<file path="src/rtl/regfile_wb_arbiter.sv">
// Writeback arbiter sharing the register file write port between ALU (A) and load (M) paths.
// Optional macro WB_BYPASS_EN adds same-cycle forwarding of the registered write to the read ports.
module regfile_wb_arbiter #(
    parameter int XLEN         = 64,
    parameter int STARVE_LIMIT = 4,
    parameter int STALL_CW     = 16
) (
    input  logic                clk,
    input  logic                reset,
    input  logic                a_valid,
    output logic                a_ready,
    input  logic [4:0]          a_rd,
    input  logic [XLEN-1:0]     a_data,
    input  logic                m_valid,
    output logic                m_ready,
    input  logic [4:0]          m_rd,
    input  logic [XLEN-1:0]     m_data,
    output logic                RegWrite,
    output logic [4:0]          WriteReg,
    output logic [XLEN-1:0]     WriteData,
    output logic                m_boost,
    output logic [STALL_CW-1:0] stall_cnt
`ifdef WB_BYPASS_EN
    ,
    input  logic [4:0]          rs1_addr,
    input  logic [4:0]          rs2_addr,
    input  logic [XLEN-1:0]     rf_data1,
    input  logic [XLEN-1:0]     rf_data2,
    output logic [XLEN-1:0]     fwd_data1,
    output logic [XLEN-1:0]     fwd_data2
`endif
);

    localparam int SW = $clog2(STARVE_LIMIT + 1);
    localparam logic [SW-1:0] STARVE_MAX = SW'(STARVE_LIMIT);

    logic [SW-1:0]     starveQ;
    logic              aWins;
    logic              mWins;
    logic              accept;
    logic [4:0]        winRd;
    logic [XLEN-1:0]   winData;
    logic              stallNow;

    assign m_boost = (starveQ == STARVE_MAX);

    // A normally wins; a saturated starvation count flips priority to M
    assign aWins = a_valid && !(m_boost && m_valid);
    assign mWins = m_valid && !aWins;

    assign a_ready  = !reset && aWins;
    assign m_ready  = !reset && mWins;
    assign accept   = a_ready || m_ready;
    assign winRd    = a_ready ? a_rd : m_rd;
    assign winData  = a_ready ? a_data : m_data;
    assign stallNow = (a_valid && !a_ready) || (m_valid && !m_ready);

    always_ff @(posedge clk) begin
        if (reset) begin
            RegWrite  <= 1'b0;
            WriteReg  <= '0;
            WriteData <= '0;
        end else if (accept) begin
            RegWrite  <= (winRd != 5'd0);
            WriteReg  <= winRd;
            WriteData <= winData;
        end else begin
            RegWrite  <= 1'b0;
        end
    end

    always_ff @(posedge clk) begin
        if (reset) begin
            starveQ <= '0;
        end else if (m_valid && !m_ready) begin
            if (starveQ != STARVE_MAX) begin
                starveQ <= starveQ + 1'b1;
            end
        end else begin
            starveQ <= '0;
        end
    end

    always_ff @(posedge clk) begin
        if (reset) begin
            stall_cnt <= '0;
        end else if (stallNow && (stall_cnt != '1)) begin
            stall_cnt <= stall_cnt + 1'b1;
        end
    end

`ifdef WB_BYPASS_EN
    // Register file write lands at the edge, so a same-cycle read would see stale data
    assign fwd_data1 = (RegWrite && (WriteReg == rs1_addr) && (rs1_addr != 5'd0)) ? WriteData : rf_data1;
    assign fwd_data2 = (RegWrite && (WriteReg == rs2_addr) && (rs2_addr != 5'd0)) ? WriteData : rf_data2;
`endif

endmodule

</file>
<file path="config.mk">
export PLATFORM = ihp-sg13g2
export DESIGN_NAME = regfile_wb_arbiter
export DESIGN_NICKNAME = d
export VERILOG_FILES = /design/src/rtl/regfile_wb_arbiter.sv
export SDC_FILE = /design/constraint.sdc
export NUM_CORES = 1
export LEC_CHECK = 0
export ABC_CLOCK_PERIOD_IN_PS = 1300
export BUFFER_PORTS_ARGS = -buffer_cell sg13g2_buf_2
export CORE_MARGIN = 30
export CORE_UTILIZATION = 35
export DETAILED_ROUTE_END_ITERATION = 7
export MAX_ROUTING_LAYER = Metal4
export SYNTH_ARGS = -nofsm -noshare
export SYNTH_HDL_FRONTEND = slang
export SYNTH_SLANG_ARGS = --single-unit
</file>
<file path="constraint.sdc">
create_clock -name clk -period 1.3 [get_ports clk]
set_clock_uncertainty 0.2 [all_clocks]
set_input_delay 0.13 -clock clk [delete_from_list [all_inputs] [get_ports clk]]
set_output_delay 0.13 -clock clk [all_outputs]
set_load 0.005 [all_outputs]
</file>
# ---- Word level (Yosys, flattened, before mapping)
# Cells that the tools add are included.
dict set report word_totals {
  word_cells 32
  inputBits 142
  ff_bits 89
  output_inout_bits 89
}
dict set report classes {
  n_addsub 2
  n_eq_ne 3
  reduce_logical 18
  n_bitwise 2
  mux 2
}
# cell count
set op_table {}
lappend op_table {{$mux 64} 1}
lappend op_table {{$add 16x1->16 const B} 1}
lappend op_table {{$ne 16x16->1 const B} 1}
lappend op_table {{$logic_and 1x1->1} 8}
lappend op_table {{$logic_not 1->1} 5}
lappend op_table {{$mux 5} 1}
lappend op_table {{$reduce_bool 5->1} 1}
lappend op_table {{$reduce_or 2->1} 2}
lappend op_table {{$add 3x1->3 const B} 1}
lappend op_table {{$eq 3x3->1 const B} 1}
lappend op_table {{$ne 3x3->1 const B} 1}
lappend op_table {{$logic_or 1x1->1} 2}
lappend op_table {{$not 1->1} 2}

# ---- Depth between registers and ports, before layout
# Gate-level depths: netlist of run 1.
dict set report depth {
  word_depth 11
  mapped_depth 7
  ltp_nobuf 4
}

# ---- Worst setup path before layout of run 1
# Ideal clock, no wire load.
dict set report synth_timing {
  path_type {register to register}
  start {register stall_cnt[1]}
  end {register stall_cnt[11]}
  t_arrival_ps 977
  setup_time_ps 122
  synth_period_minus_slack_ps 1298
  required_time_ps 978
  path_buffers 1
  path_stages_with_launch 6
  slack_ps 2
  path_cell_list {dfrbpq_1 buf_16 nand4_1 nor3_2 and4_1 mux2_1}
}
dict set report synth_between {
  elab_chain_len 2
  word_cells_on_any_way 3
  classes_between {add/sub (1); eq/ne (1); reduce/logical (1)}
}
# element line_no
set synth_rtl {}
lappend synth_rtl {{from (decl)} 22} ;# output logic [STALL_CW-1:0] stall_cnt
lappend synth_rtl {{from (signal assigned)} 88} ;# stall_cnt <= stall_cnt + 1'b1;
lappend synth_rtl {{parallel branches: the longest is 2 deep, another holds $add 16x1->16} -}
# Parallel ways; which one is timed is not known.
# A chain may end at the register's enable or synchronous reset.

# ---- Final worst setup path of run 1
dict set report layout_timing {
  start {register starveQ[0]}
  end {output port m_ready}
}
dict set report layout_between {
  elab_chain_len 7
}
# element line_no
set layout_rtl {}
lappend layout_rtl {{from (decl)} 37} ;# logic [SW-1:0] starveQ;
lappend layout_rtl {{from (signal assigned)} 77} ;# starveQ <= starveQ + 1'b1;
lappend layout_rtl {{$eq 3x3->1} 45} ;# assign m_boost = (starveQ == STARVE_MAX);
lappend layout_rtl {{$logic_and 1x1->1} 48} ;# assign aWins = a_valid && !(m_boost && m_valid);
lappend layout_rtl {{$logic_not 1->1} 48}
lappend layout_rtl {{$logic_and 1x1->1} 48}
lappend layout_rtl {{$logic_not 1->1} 49} ;# assign mWins = m_valid && !aWins;
lappend layout_rtl {{$logic_and 1x1->1} 49}
lappend layout_rtl {{$logic_and 1x1->1} 52} ;# assign m_ready = !reset && mWins;
lappend layout_rtl {{to (decl)} 15} ;# output logic m_ready,
# Every way passes these cells.

==> run summary, run 1 <==
After clock tree synthesis, the clock-pin slew on the worst setup and hold paths is around 30 ps. The average instance in the mapped netlist occupies 16.0 sq um. The final total power came out at between 7 and 8 mW. By area the synthesized netlist is led by dfrbpq_1 51%, a221oi_1 12%, inv_1 8.8%. The total count of hold-check failures in the final report came out at 0.

The most used flip-flop cell after synthesis is dfrbpq_1. The clock root buffer is buf_8. The number of placed cells counting well taps came out at 900. For this design the ratio of total power to cell area is 522 nW/um^2.

The final critical path time including I/O delays and setup is 1330 ps. The number of DRC markers after the initial detailed-route iteration is 514. Derived from the worst setup path, the maximum achievable clock frequency is roughly 750 MHz. By count the netlist is led by 139 x inv_1, 89 x dfrbpq_1, 72 x o21ai_1, 70 x a221oi_1, 18 x nor3_1. The number of distinct library cells after synthesis is 32. The fraction of the core area covered by cells at the end of the flow is between 60 and 70%. The number of diodes is 0.

The count of final setup violators came out at 6. Setup repair after global routing could not meet its margin everywhere. TritonCTS built the clock tree. The horizontal die dimension is around 220 microns. The capturing element type of the critical path is an output pin. The endpoint required time on the critical path is slightly below 1000 ps. The congestion estimate from routability-driven global placement came to approximately 0.77. The number of cells on the worst reg-to-reg path came out at 9. The final clock period utilization by the worst path is 102%. For this run, the number of Yosys warnings is 1. Across the run, the number of max-cap violations was 0. Pin placement for this block handled approximately 230 I/O pins.

Synthesis produced 538 cells. The count of cells along the worst hold path is 5. The slew at the pin with the worst max-slew slack came out at between 200 and 300 ps. The synthesized design contains approximately 90 register bits.

Tap insertion was completed with 0 tapcells. The final net count came out at approximately 1.2k. Cells with a size suffix above 1 make up 28.4% of the layout. The routed wire length came out at around 32000 microns. In the global route stage, overall resource usage came out at 12.3%.

The first detailed-routing pass took 4 iterations. The biggest area contributor in the post-synthesis netlist is dfrbpq_1. The critical path starts at starveQ[0]. The level count of the clock H-tree is 4. The final reports fail on max-fanout violations, negative setup slack.

The height of the die is 217 microns. The run finished, with violations left. From synthesis to final layout, the design area changed by 74.4%. In this run the worst path has a maximum fanout of 2.

The slack of the worst reg-to-reg path came out at -20 ps. inv_1 is the most common cell in the netlist. The final route contains 5990 vias. The number of max-fanout violations in the final report came out at 1. The effective utilization at floorplan is a little over a third. The worst setup path is launched from a flop. The count of final max-slew check failures is 0. The largest net degree at the start of global routing came out at 17. The tree built by TritonCTS fans out to 89 sinks. In this run the critical register-to-register path is launched from starveQ[0].

After detailed routing, the average wire length per cell comes to 30.0 microns. The number of vias per cell after detailed routing came out at 5.58. The final worst setup slack is -30.0 ps.

The area share of the largest cell type after synthesis came out at 50.8%. The clock reaches the later pin of the worst-skew pair after between 300 and 400 ps. The first-pass GRT wire length came out at between 40000 and 50000 microns. The number of buffers on the longest clock path came out at 2. The number of core rows came out at a little over 40. OpenSTA, run right after detailed placement, puts the worst setup slack at 11.8 ps. The critical path arrival is 1000 ps. The via count of the first global-routing pass was 5863.

The relative slew slack came out at between 90 and 100%. The initial antenna violation count came out at 0. Once detailed placement completed, the half-perimeter wirelength came to ~22000 microns. The cell area after layout is between 10000 and 15000 sq um.

In the routed design, unresolved DRC markers number 0. The proportion of synthesized chip area in sequential cells is 50.8%. The largest voltage drop on the vdd net came out at between 8 and 9 mV. The quantity of I/O buffers inserted on ports came out at 230. In this run the remaining antenna-violating nets after routing total 0. The number of clock buffers inserted by TritonCTS came out at 17.

For this run, the number of standard cells in the final layout without fillers is roughly 1.1k. The total overflow left after global routing is 0. The core area came out at 24200 sq um. The die area came out at approximately 47000 sq um.

The area of placed instances is 11700 sq um. In this run the most critical hold path is launched from a_valid. In this run the cell area of the synthesized design comes to around 8600 sq um.

The leakage power total came out at between 700 and 800 nW. The worst hold path class is in -> reg. The worst setup path category is reg -> out.
-- layer usage --
metal	GRT usage [%]	routed length (microns)	vias up
Metal5	-	0	-
Metal4	0.970	2440	0
Metal3	12.7	12900	345
Metal2	23.2	16900	2737
Metal1	-	-	2908
-- layout by cell type, fill, tap and decap left out, types with 2 or more instances in the layout --
cell | Yosys | layout
a21o_1 | 3 | 3
a21oi_1 | 13 | 12
a21oi_2 | 1 | 2
a221oi_1 | 70 | 70
a22oi_1 | 8 | 8
and2_1 | 8 | 7
and3_1 | 3 | 3
and4_1 | 7 | 7
buf_1 | 12 | 55
buf_16 | 2 | 17
buf_2 | 12 | 245
buf_4 | 15 | 10
buf_8 | 1 | 16
dfrbpq_1 | 89 | 86
dfrbpq_2 | 0 | 3
dlygate4sd3_1 | 0 | 140
inv_1 | 139 | 146
mux2_1 | 5 | 5
nand2_1 | 12 | 12
nand3_1 | 10 | 10
nand4_1 | 7 | 7
nor2_1 | 10 | 8
nor2_2 | 3 | 5
nor2b_1 | 7 | 7
nor3_1 | 18 | 16
nor3_2 | 2 | 4
nor4_1 | 3 | 3
o21ai_1 | 72 | 72
tiehi | 1 | 89
-- worst max-delay path, cell delays in order, from the launching register on --
cell,delay (ps)
dfrbpq_2,190
nor2_2,70
buf_2,90
a21oi_2,70
nor2_2,70
buf_8,90
buf_16,60
buf_8,60
-- power breakdown --
group	internal, mW	switching, mW
Sequential	3.93	0.0727
Combinational	0.610	0.479
Clock	1.86	0.863
-- path summary, 6_finish.rpt --
check                       end
setup / recovery        m_ready
hold / removal    stall_cnt[12]
setup reg to reg  WriteData[54]
hold reg to reg     WriteReg[3]
-- timing repair --
item                       in CTS  in global routing
hold endpoints to repair       77                  6
setup endpoints to repair       2                 72
setup buffers                   8                  4
gates resized for setup         7                 21
hold buffers                  140                  1
pin swaps                       3                 15
-- registers in the layout (all words and copies together), names as in the netlist --
register and flops:
RegWrite 1, starveQ 3, WriteData 64, WriteReg 5, stall_cnt 16
-- layout make-up --
type	instances	area, sq um
Inverter	140	764
Multi-Input combinational cell	266	2950
Tie cell	89	646
Sequential cell	89	4370
Clock inverter	7	38.1
Fill cell	1173	9210
Timing Repair Buffer	466	5450
Clock buffer	17	749
-- per-stage QoR --
stage	hold WS, ps	setup TNS (ps)
6_report	40.6	-80.3
3_5_place_dp	107	0
3_3_place_gp	101	0
5_1_grt	8.01	-1430
2_1_floorplan	39.9	0
4_1_cts	23.1	-224
-- kinds of logic (layout without fill, tap and decap cells) --
logic type                count (synthesis)  count (layout)  synth area share, %
AOI/OAI and AO/OA                       167             167                 22.4
and+or+nand+nor                          93              93                 10.4
DFF                                      89              89                 50.8
xor gates and xnor gates                  1               1                0.169
other                                     1              89               0.0846
buffers and inverters                   182             630                 15.1
muxes                                     5               5                 1.06
(Power assumes the default switching activity.)
==> run 2, diff against run 1 <==
--- a/config.mk
+++ b/config.mk
@@ -9,6 +9,7 @@
 export BUFFER_PORTS_ARGS = -buffer_cell sg13g2_buf_2
 export CORE_MARGIN = 30
 export CORE_UTILIZATION = 35
+export CTS_BUF_LIST = sg13g2_buf_2 sg13g2_buf_4 sg13g2_buf_8
 export DETAILED_ROUTE_END_ITERATION = 7
 export MAX_ROUTING_LAYER = Metal4
 export SYNTH_ARGS = -nofsm -noshare
==> run 2 against run 1 <==
Net effect: fmax grew 5.5%; wire length increased by 0.31%; the flow finishes with violations (max-fanout violations); clock power down 38%; first-iteration DRC count is 1.8% higher.
==> run summary, run 2 (same netlist as run 1, synthesis figures left out) <==
The run finished, with violations left. The final reports fail on max-fanout violations. The part of the total power dissipated in sequential elements came out at slightly below 60%. The end of the worst register-to-register path is WriteData[29].

In the final layout, flip-flops and latches occupy roughly 4400 sq um. Summing over every cut layer, the via total after detailed routing is between 5k and 6k. Ranked by flip-flop count, first place goes to WriteData.

The most frequent standard cell in the layout excluding fill and tap cells is buf_2. The critical path is of the reg -> out type. The cell area power density is between 400 and 500 nW/um^2. The number of vias per cell after detailed routing is between 5 and 6. After filler insertion, the fill cell instance count of the layout stands at 1228. The clock root buffer is buf_8. The multi-input gate area in the final layout is a little under 3000 sq um. The clock-pin slew on the worst setup and hold paths is around 30 ps. TritonCTS created 17 clock buffers. The worst path in the final design needs a cycle of between 1000 and 1500 ps, including I/O delays and setup.

TritonCTS built the clock tree. The routed length per placed instance is between 30 and 40 microns. The count of final max-slew check failures was 0. The fraction of layout instances using a drive strength above 1 is 28.2%. The congestion estimate from routability-driven global placement came to about 0.77. The final net count came out at 1204. The number of buffers on the longest clock path came out at 2.

The routed wire length is ~32000 microns. The slack of the worst reg-to-reg path came out at 40 ps. The library cell contributing the largest single delay on the critical path is dfrbpq_2.

In the global route stage, overall resource usage came out at 12.3%. The number of flip-flops under the largest register name came out at 64. The level count of the clock H-tree is 4. The switching part of the total came out at a little under a fifth. Derived from the worst setup path, the maximum achievable clock frequency is 793 MHz.

The post-route DRC violation count is 0. The horizontal die dimension is ~220 microns. The floorplan step defined a core boundary enclosing between 20000 and 25000 sq um. The slew at the pin with the worst max-slew slack came out at ~250 ps. In the final layout, the registers with the most flip-flops are WriteData: 64 flops, stall_cnt: 16 flops, WriteReg: 5 flops. The global route total overflow came out at 0.

At the worst endpoint, the required time is around 970 ps. The max capacitance violation total came out at 0. Grouping stages by cell kind, the critical path spends the most delay in buffers and inverters.

The share of power burned in the clock network came out at about 25%. The number of DRC markers after the initial detailed-route iteration came out at roughly 520. The die covers between 40000 and 50000 sq um. The count of non-filler cells in the finished layout is ~1.1k. The tapcell count is 0.

The total half-perimeter wirelength after legalization and detailed placement is 22000 microns. The maximum fanout along the worst path is 7. The net switching power figure came out at around 1.3 mW. The beginning of the worst register-to-register path is starveQ[1]. The number of core rows is 41.

The relative slew slack came out at 90.2%. The count of final setup violators came out at 0. The share of total power dissipated in combinational logic is between 10% and 20%.

The number of detailed-routing iterations run before antenna repair came out at 5. For hold timing, the worst endpoint is WriteReg[0]. Counting tap cells, the placed design contains a total of 900 instances. The largest voltage drop on the vdd net came out at 8.30 mV. The first-pass GRT wire length came out at around 46000 microns. The worst setup path is captured at an output pin. Counting every sink on the clock net gives between 80 and 90.

The number of diodes is 0. The worst hold path class is in -> reg. Leaving out fill and tap cells, the most frequent cells in the layout are 251 x buf_2, 146 x inv_1, 137 x dlygate4sd3_1. Setup repair after global routing could not meet its margin everywhere. The effective utilization at floorplan is between 30 and 40%.

The relative area change from synthesis to final layout is 69.5%. The worst hold path passes through 4 cells. The internal portion of the total power is about 5.5 mW.

The number of max-fanout violations in the final report came out at 1. In this run the count of I/O pins placed on the die edge is 231. The total count of hold-check failures in the final report was 0. The final clock period utilization by the worst path is 97.0%.

The final total power is 6.78 mW. Entering global routing, the biggest net connects 17 pins. In this run the most critical hold path is launched from m_rd[0]. The detail route stage leaves a number of antenna-violating nets equal to 0. In this run the vertical extent of the chip is approximately 220 microns. The largest incremental delay on the critical path came out at 180 ps. Walking the worst path, the cells encountered are nor2_2 -> buf_2 -> a21oi_2 -> nor2_2 -> buf_8 -> buf_16 -> buf_8.

The quantity of I/O buffers inserted on ports came out at 230. The leakage power total came out at ~730 nW. The clock latency on the worst-skew pair came out at 230 ps. Counting cells, the worst reg-to-reg path comes to 9. The initial antenna violation count is 0. STA puts the critical path data arrival time at slightly above 900 ps. The via count of the first global-routing pass is 5833. Together, buffers and inverters on the worst path number 4. The category of the worst setup path launch point is a flop.
## run 2: cell types whose count changed in the layout (fill, tap and decap cells not counted), moves of 2 or more
cell | previous run | this run
buf_1 | 55 | 49
buf_2 | 245 | 251
dfrbpq_2 | 3 | 1
dlygate4sd3_1 | 140 | 137
buf_8 | 16 | 31
dfrbpq_1 | 86 | 88
buf_4 | 10 | 5
nor3_1 | 16 | 18
nor3_2 | 4 | 2
buf_16 | 17 | 3
## run 2: power groups by stage
stage               sequential (mW)  clock, mW  combinational [mW]
floorplan                      4.03          0               0.364
global placement               4.03          0               0.762
detailed placement             4.03          0               0.767
CTS                            4.00       1.73                1.03
global route                   4.01       1.84                1.18
finish                         4.00       1.69                1.09
## run 2: worst register-to-register path: stages, from the launching register on
cell and delay [ps]:
dfrbpq_2 190, nor2_2 40, buf_2 80, a21oi_2 70, nor2_2 60, buf_8 80, buf_8 90, buf_16 80
buf_8 80, a221oi_1 150
## run 2: final cells by class
type | count | share of cell area, %
multi-input combinational | 266 | 20.1
tie | 89 | 4.44
timing repair buffer | 459 | 37.2
inverter | 140 | 5.25
sequential | 89 | 30.0
clock inverter | 7 | 0.262
clock buffer | 17 | 2.76
## run 2: per-stage QoR
stage	hold WS [ps]	util (%)	setup WS (ps)	instance area [sq um]	setup TNS [ps]
after floorplan	39.9	-	1.64	9220	0
after global placement	101	48.2	14.7	11700	0
after detailed placement	107	48.2	11.8	11700	0
after CTS	5.52	59.4	1.54	14400	0
after global routing	28.5	60.2	-35.0	14500	-125
final	32.2	60.2	39.5	14500	0
## run 2: timing repair
action | 4_1_cts | 5_1_grt
hold endpoints to repair | 74 | 0
pin swaps | 0 | 12
resized for setup | 2 | 23
setup buffers | 2 | 4
setup endpoints to repair | 1 | 41
hold buffers | 137 | 0
## run 2: worst max-delay path by stage
stage,from,end,slack [ps],cells past startpoint
floorplan,stall_cnt[1],stall_cnt[11],2,5
global placement,reset,stall_cnt[1],10,7
detailed placement,a_valid,WriteData[6],10,7
CTS,starveQ[0],m_ready,2,7
global route,starveQ[1],m_ready,-30,7
finish,starveQ[1],m_ready,40,7
## run 2: metal layers
layer / share of wire (%) / global-route usage (%) / up-vias / routed length, microns
Metal1: - / - / 2884 / -
Metal2: 52 / 22.8 / 2755 / 16700
Metal3: 40 / 12.8 / 327 / 12900
Metal4: 8.4 / 1.15 / 0 / 2710
Metal5: 0 / - / - / 0
==> run 3, diff against run 2 <==
--- a/config.mk
+++ b/config.mk
@@ -5,9 +5,9 @@
 export SDC_FILE = /design/constraint.sdc
 export NUM_CORES = 1
 export LEC_CHECK = 0
-export ABC_CLOCK_PERIOD_IN_PS = 1300
+export ABC_CLOCK_PERIOD_IN_PS = 1600
 export BUFFER_PORTS_ARGS = -buffer_cell sg13g2_buf_2
-export CORE_MARGIN = 30
+export CORE_MARGIN = 25
 export CORE_UTILIZATION = 35
 export CTS_BUF_LIST = sg13g2_buf_2 sg13g2_buf_4 sg13g2_buf_8
 export DETAILED_ROUTE_END_ITERATION = 7
==> constraint.sdc (replaced) <==
create_clock -name clk -period 1.6 [get_ports clk]
set_clock_uncertainty 0.2 [all_clocks]
set_input_delay 0.16 -clock clk [delete_from_list [all_inputs] [get_ports clk]]
set_output_delay 0.16 -clock clk [all_outputs]
set_load 0.005 [all_outputs]
==> run 3 against run 2 <==
Net effect: the run still ends with max-fanout violations unresolved; non-clock buffer count shrank 32; total power shrank 20%; first-iteration DRC count shrank 17%; cell area shrank 4.3%; register-to-register slack gained 30 ps; critical path depth shrank 1; sequential power shrank 19%; core utilization shrank 2.6 points; combinational power shrank 25%; setup slack gained 29 ps; sequential share of layout area grew 1.3 points; flip-flop and latch count is the same.
==> run summary, run 3 (same netlist as run 1, synthesis figures left out) <==
The capture endpoint of the worst hold path is RegWrite. The number of cells on the worst reg-to-reg path is 6. The clock-pin slew on the worst setup and hold paths came out at about 30 ps.

The sum of negative setup slack came out at 0 ps. The number of DRC markers after the initial detailed-route iteration is 434. The number of vias per cell after detailed routing is 5.45.

The routed length per placed instance is between 20 and 30 microns. The clock latency on the worst-skew pair came out at between 200 and 250 ps. The largest voltage drop on the vdd net came out at a little over 9 mV. The post-route DRC violation count came out at 0. The initial antenna violation count is 0. The end of the worst register-to-register path is WriteData[41].

The global route total overflow came out at 0. The worst setup path is captured at a flop. The routed wire length is just under 30000 microns. The area of placed instances came out at around 11000 sq um. In this run the tool buffered the top-level ports with 230 buffer cells.

The final clock period utilization by the worst path is between 90% and 100%. For this design the ratio of total power to cell area is between 300 and 400 nW/um^2. The leakage power total came out at 761 nW.

The count of final max-slew check failures came to 0. The final net count is roughly 1.2k. The number of buffers on the longest clock path came out at 2.

The count of cells along the worst hold path came out at 4. Global routing used between 10 and 15% of the available tracks. The number of max-fanout violations in the final report came to 1. Among all stages on the critical path, the largest delay is contributed by dlygate4sd3_1. The tightest min-delay check is of the in -> reg type. The final critical path time including I/O delays and setup came out at between 1500 and 2000 ps. The slack of the worst reg-to-reg path is slightly below 70 ps. The height of the die came out at between 200 and 250 microns. The max capacitance violation total came out at 0. The final weighted congestion in routability-driven placement is 0.784. The horizontal die dimension is a little over 200 microns. The signal on the critical path passes through nor2_2 -> nand3_1 -> and2_2 -> buf_2 -> a221oi_1 -> dlygate4sd3_1.

The total count of hold-check failures in the final report came out at 0. The level count of the clock H-tree is 4. The number of flip-flops under the largest register name came out at 64. TritonCTS built the clock tree. The maximum fanout along the worst path came out at 6. The category of the worst setup path launch point is a flop.

The total half-perimeter wirelength after legalization and detailed placement is between 20000 and 25000 microns. For this run, the slowest stage of the critical path takes 400 ps. The count of non-filler cells in the finished layout came out at just over 1k. Row generation in the floorplan step produced about 40 rows. The critical path arrival is 1440 ps.

The initial utilization of the core area, before any placement, comes to a little over a third. The finished cells cover roughly 14000 sq um. The number of placed I/O pins is 231. The number of clock buffers inserted by TritonCTS came out at 17.

The core area came out at around 24000 sq um. After filler insertion, the fill cell instance count of the layout stands at around 1.3k. The relative area change from synthesis to final layout came out at 62.2%.

The tree built by TritonCTS fans out to between 80 and 90 sinks. The detailed router placed approximately 5.6k vias in this run. The slew at the pin with the worst max-slew slack is 307 ps. The highest achievable clock rate came out at between 600 and 700 MHz.

The post-placement setup slack came out at ~160 ps. The first global-routing pass estimated about 43000 microns of wire. The number of detailed-routing iterations run before antenna repair came out at 5. Including well taps, the total number of placed cells is between 800 and 900. The count of final setup violators came out at 0. Entering global routing, the biggest net connects 17 pins.

The worst register-to-register path begins at starveQ[1]. Cells with a size suffix above 1 make up approximately a quarter of the layout. The tapcell count came out at 0. The repair_antennas step left the layout with diodes totalling 0. The worst setup path category is reg -> reg. The largest registers in the layout are WriteData: 64 flops, stall_cnt: 16 flops, WriteReg: 5 flops. The run finished, with violations left.

Headroom to the max-slew limit came out at roughly 90%. Clock tree synthesis selected as its root buffer the cell buf_8. The start point of the worst min-delay path is m_rd[2]. On the final layout, the worst hold slack is 21.9 ps. The library cell used most frequently in the layout, excluding fill and tap cells, is buf_2.

The checks that failed: max-fanout violations. WriteData holds more flip-flops than any other register. Once detail routing completed, the nets flagged for antenna violations numbered 0. The final worst setup slack came out at around 69 ps. At the worst endpoint, the required time is between 1500 and 2000 ps. The top cell types in the final layout, fill and taps aside, are 238 x buf_2, 146 x inv_1, 134 x dlygate4sd3_1. The via count of the first global-routing pass is 5795. The die area is about 43000 sq um.
-- run 3: changes by cell type in the layout (fill, tap and decap cells not counted), sizes merged --
| cell | before | now |
|---|---|---|
| buf | 339 | 310 |
| dlygate4sd3 | 137 | 134 |
-- run 3: what timing repair did --
item	4_1_cts	5_1_grt
endpoints found under the setup margin	1	7
pin swaps	0	2
setup buffers	0	2
endpoints found under the hold margin	72	1
hold buffers	134	1
resized for setup	1	6
-- run 3: area by class of cell --
cell class / count / area (sq um) / area share, %
timing repair buffer: 427 / 4780 / 34.4
sequential: 89 / 4360 / 31.3
multi-input combinational: 266 / 2930 / 21.0
inverter: 140 / 764 / 5.49
tie: 89 / 646 / 4.64
clock buffer: 17 / 401 / 2.88
clock inverter: 7 / 38.1 / 0.274
-- run 3: how the worst max path moves through the flow --
| stage | slack, ps | endpoint | start | cells past startpoint |
|---|---|---|---|---|
| global placement | 170 | WriteData[17] | reset | 8 |
| finish | 70 | WriteData[41] | starveQ[1] | 6 |
| CTS | 30 | WriteData[39] | starveQ[0] | 6 |
| global route | -0.6 | WriteData[41] | starveQ[1] | 6 |
| detailed placement | 160 | WriteData[22] | reset | 8 |
| floorplan | 300 | stall_cnt[11] | stall_cnt[1] | 5 |
-- run 3: through the flow --
stage | power (mW) | utilization, %
after global placement | 3.85 | 46.6
after global routing | 5.64 | 57.6
after floorplan | 3.57 | -
after CTS | 5.44 | 57.5
after detailed placement | 3.86 | 46.6
final | 5.43 | 57.6
-- run 3: where the power goes --
part	total (mW)	switching, mW	internal [mW]
clock network	1.36	0.571	0.787
registers	3.25	0.0621	3.19
logic	0.818	0.369	0.449
-- run 3: routing by layer --
metal	part of all wire [%]	vias to the layer above	routed length (microns)	track usage, %
Metal1	-	2827	-	-
Metal2	53	2546	15700	23.4
Metal3	41	271	12200	13.8
Metal4	6.5	0	1940	0.822
Metal5	0	-	0	-
-- run 3: critical path, delay by kind of cell (launching register included) --
kind,cells,cell delay [ps]
DFF,1,210
AOI/OAI and AO/OA,1,150
and+or+nand+nor,3,340
buffers and inverters,2,510
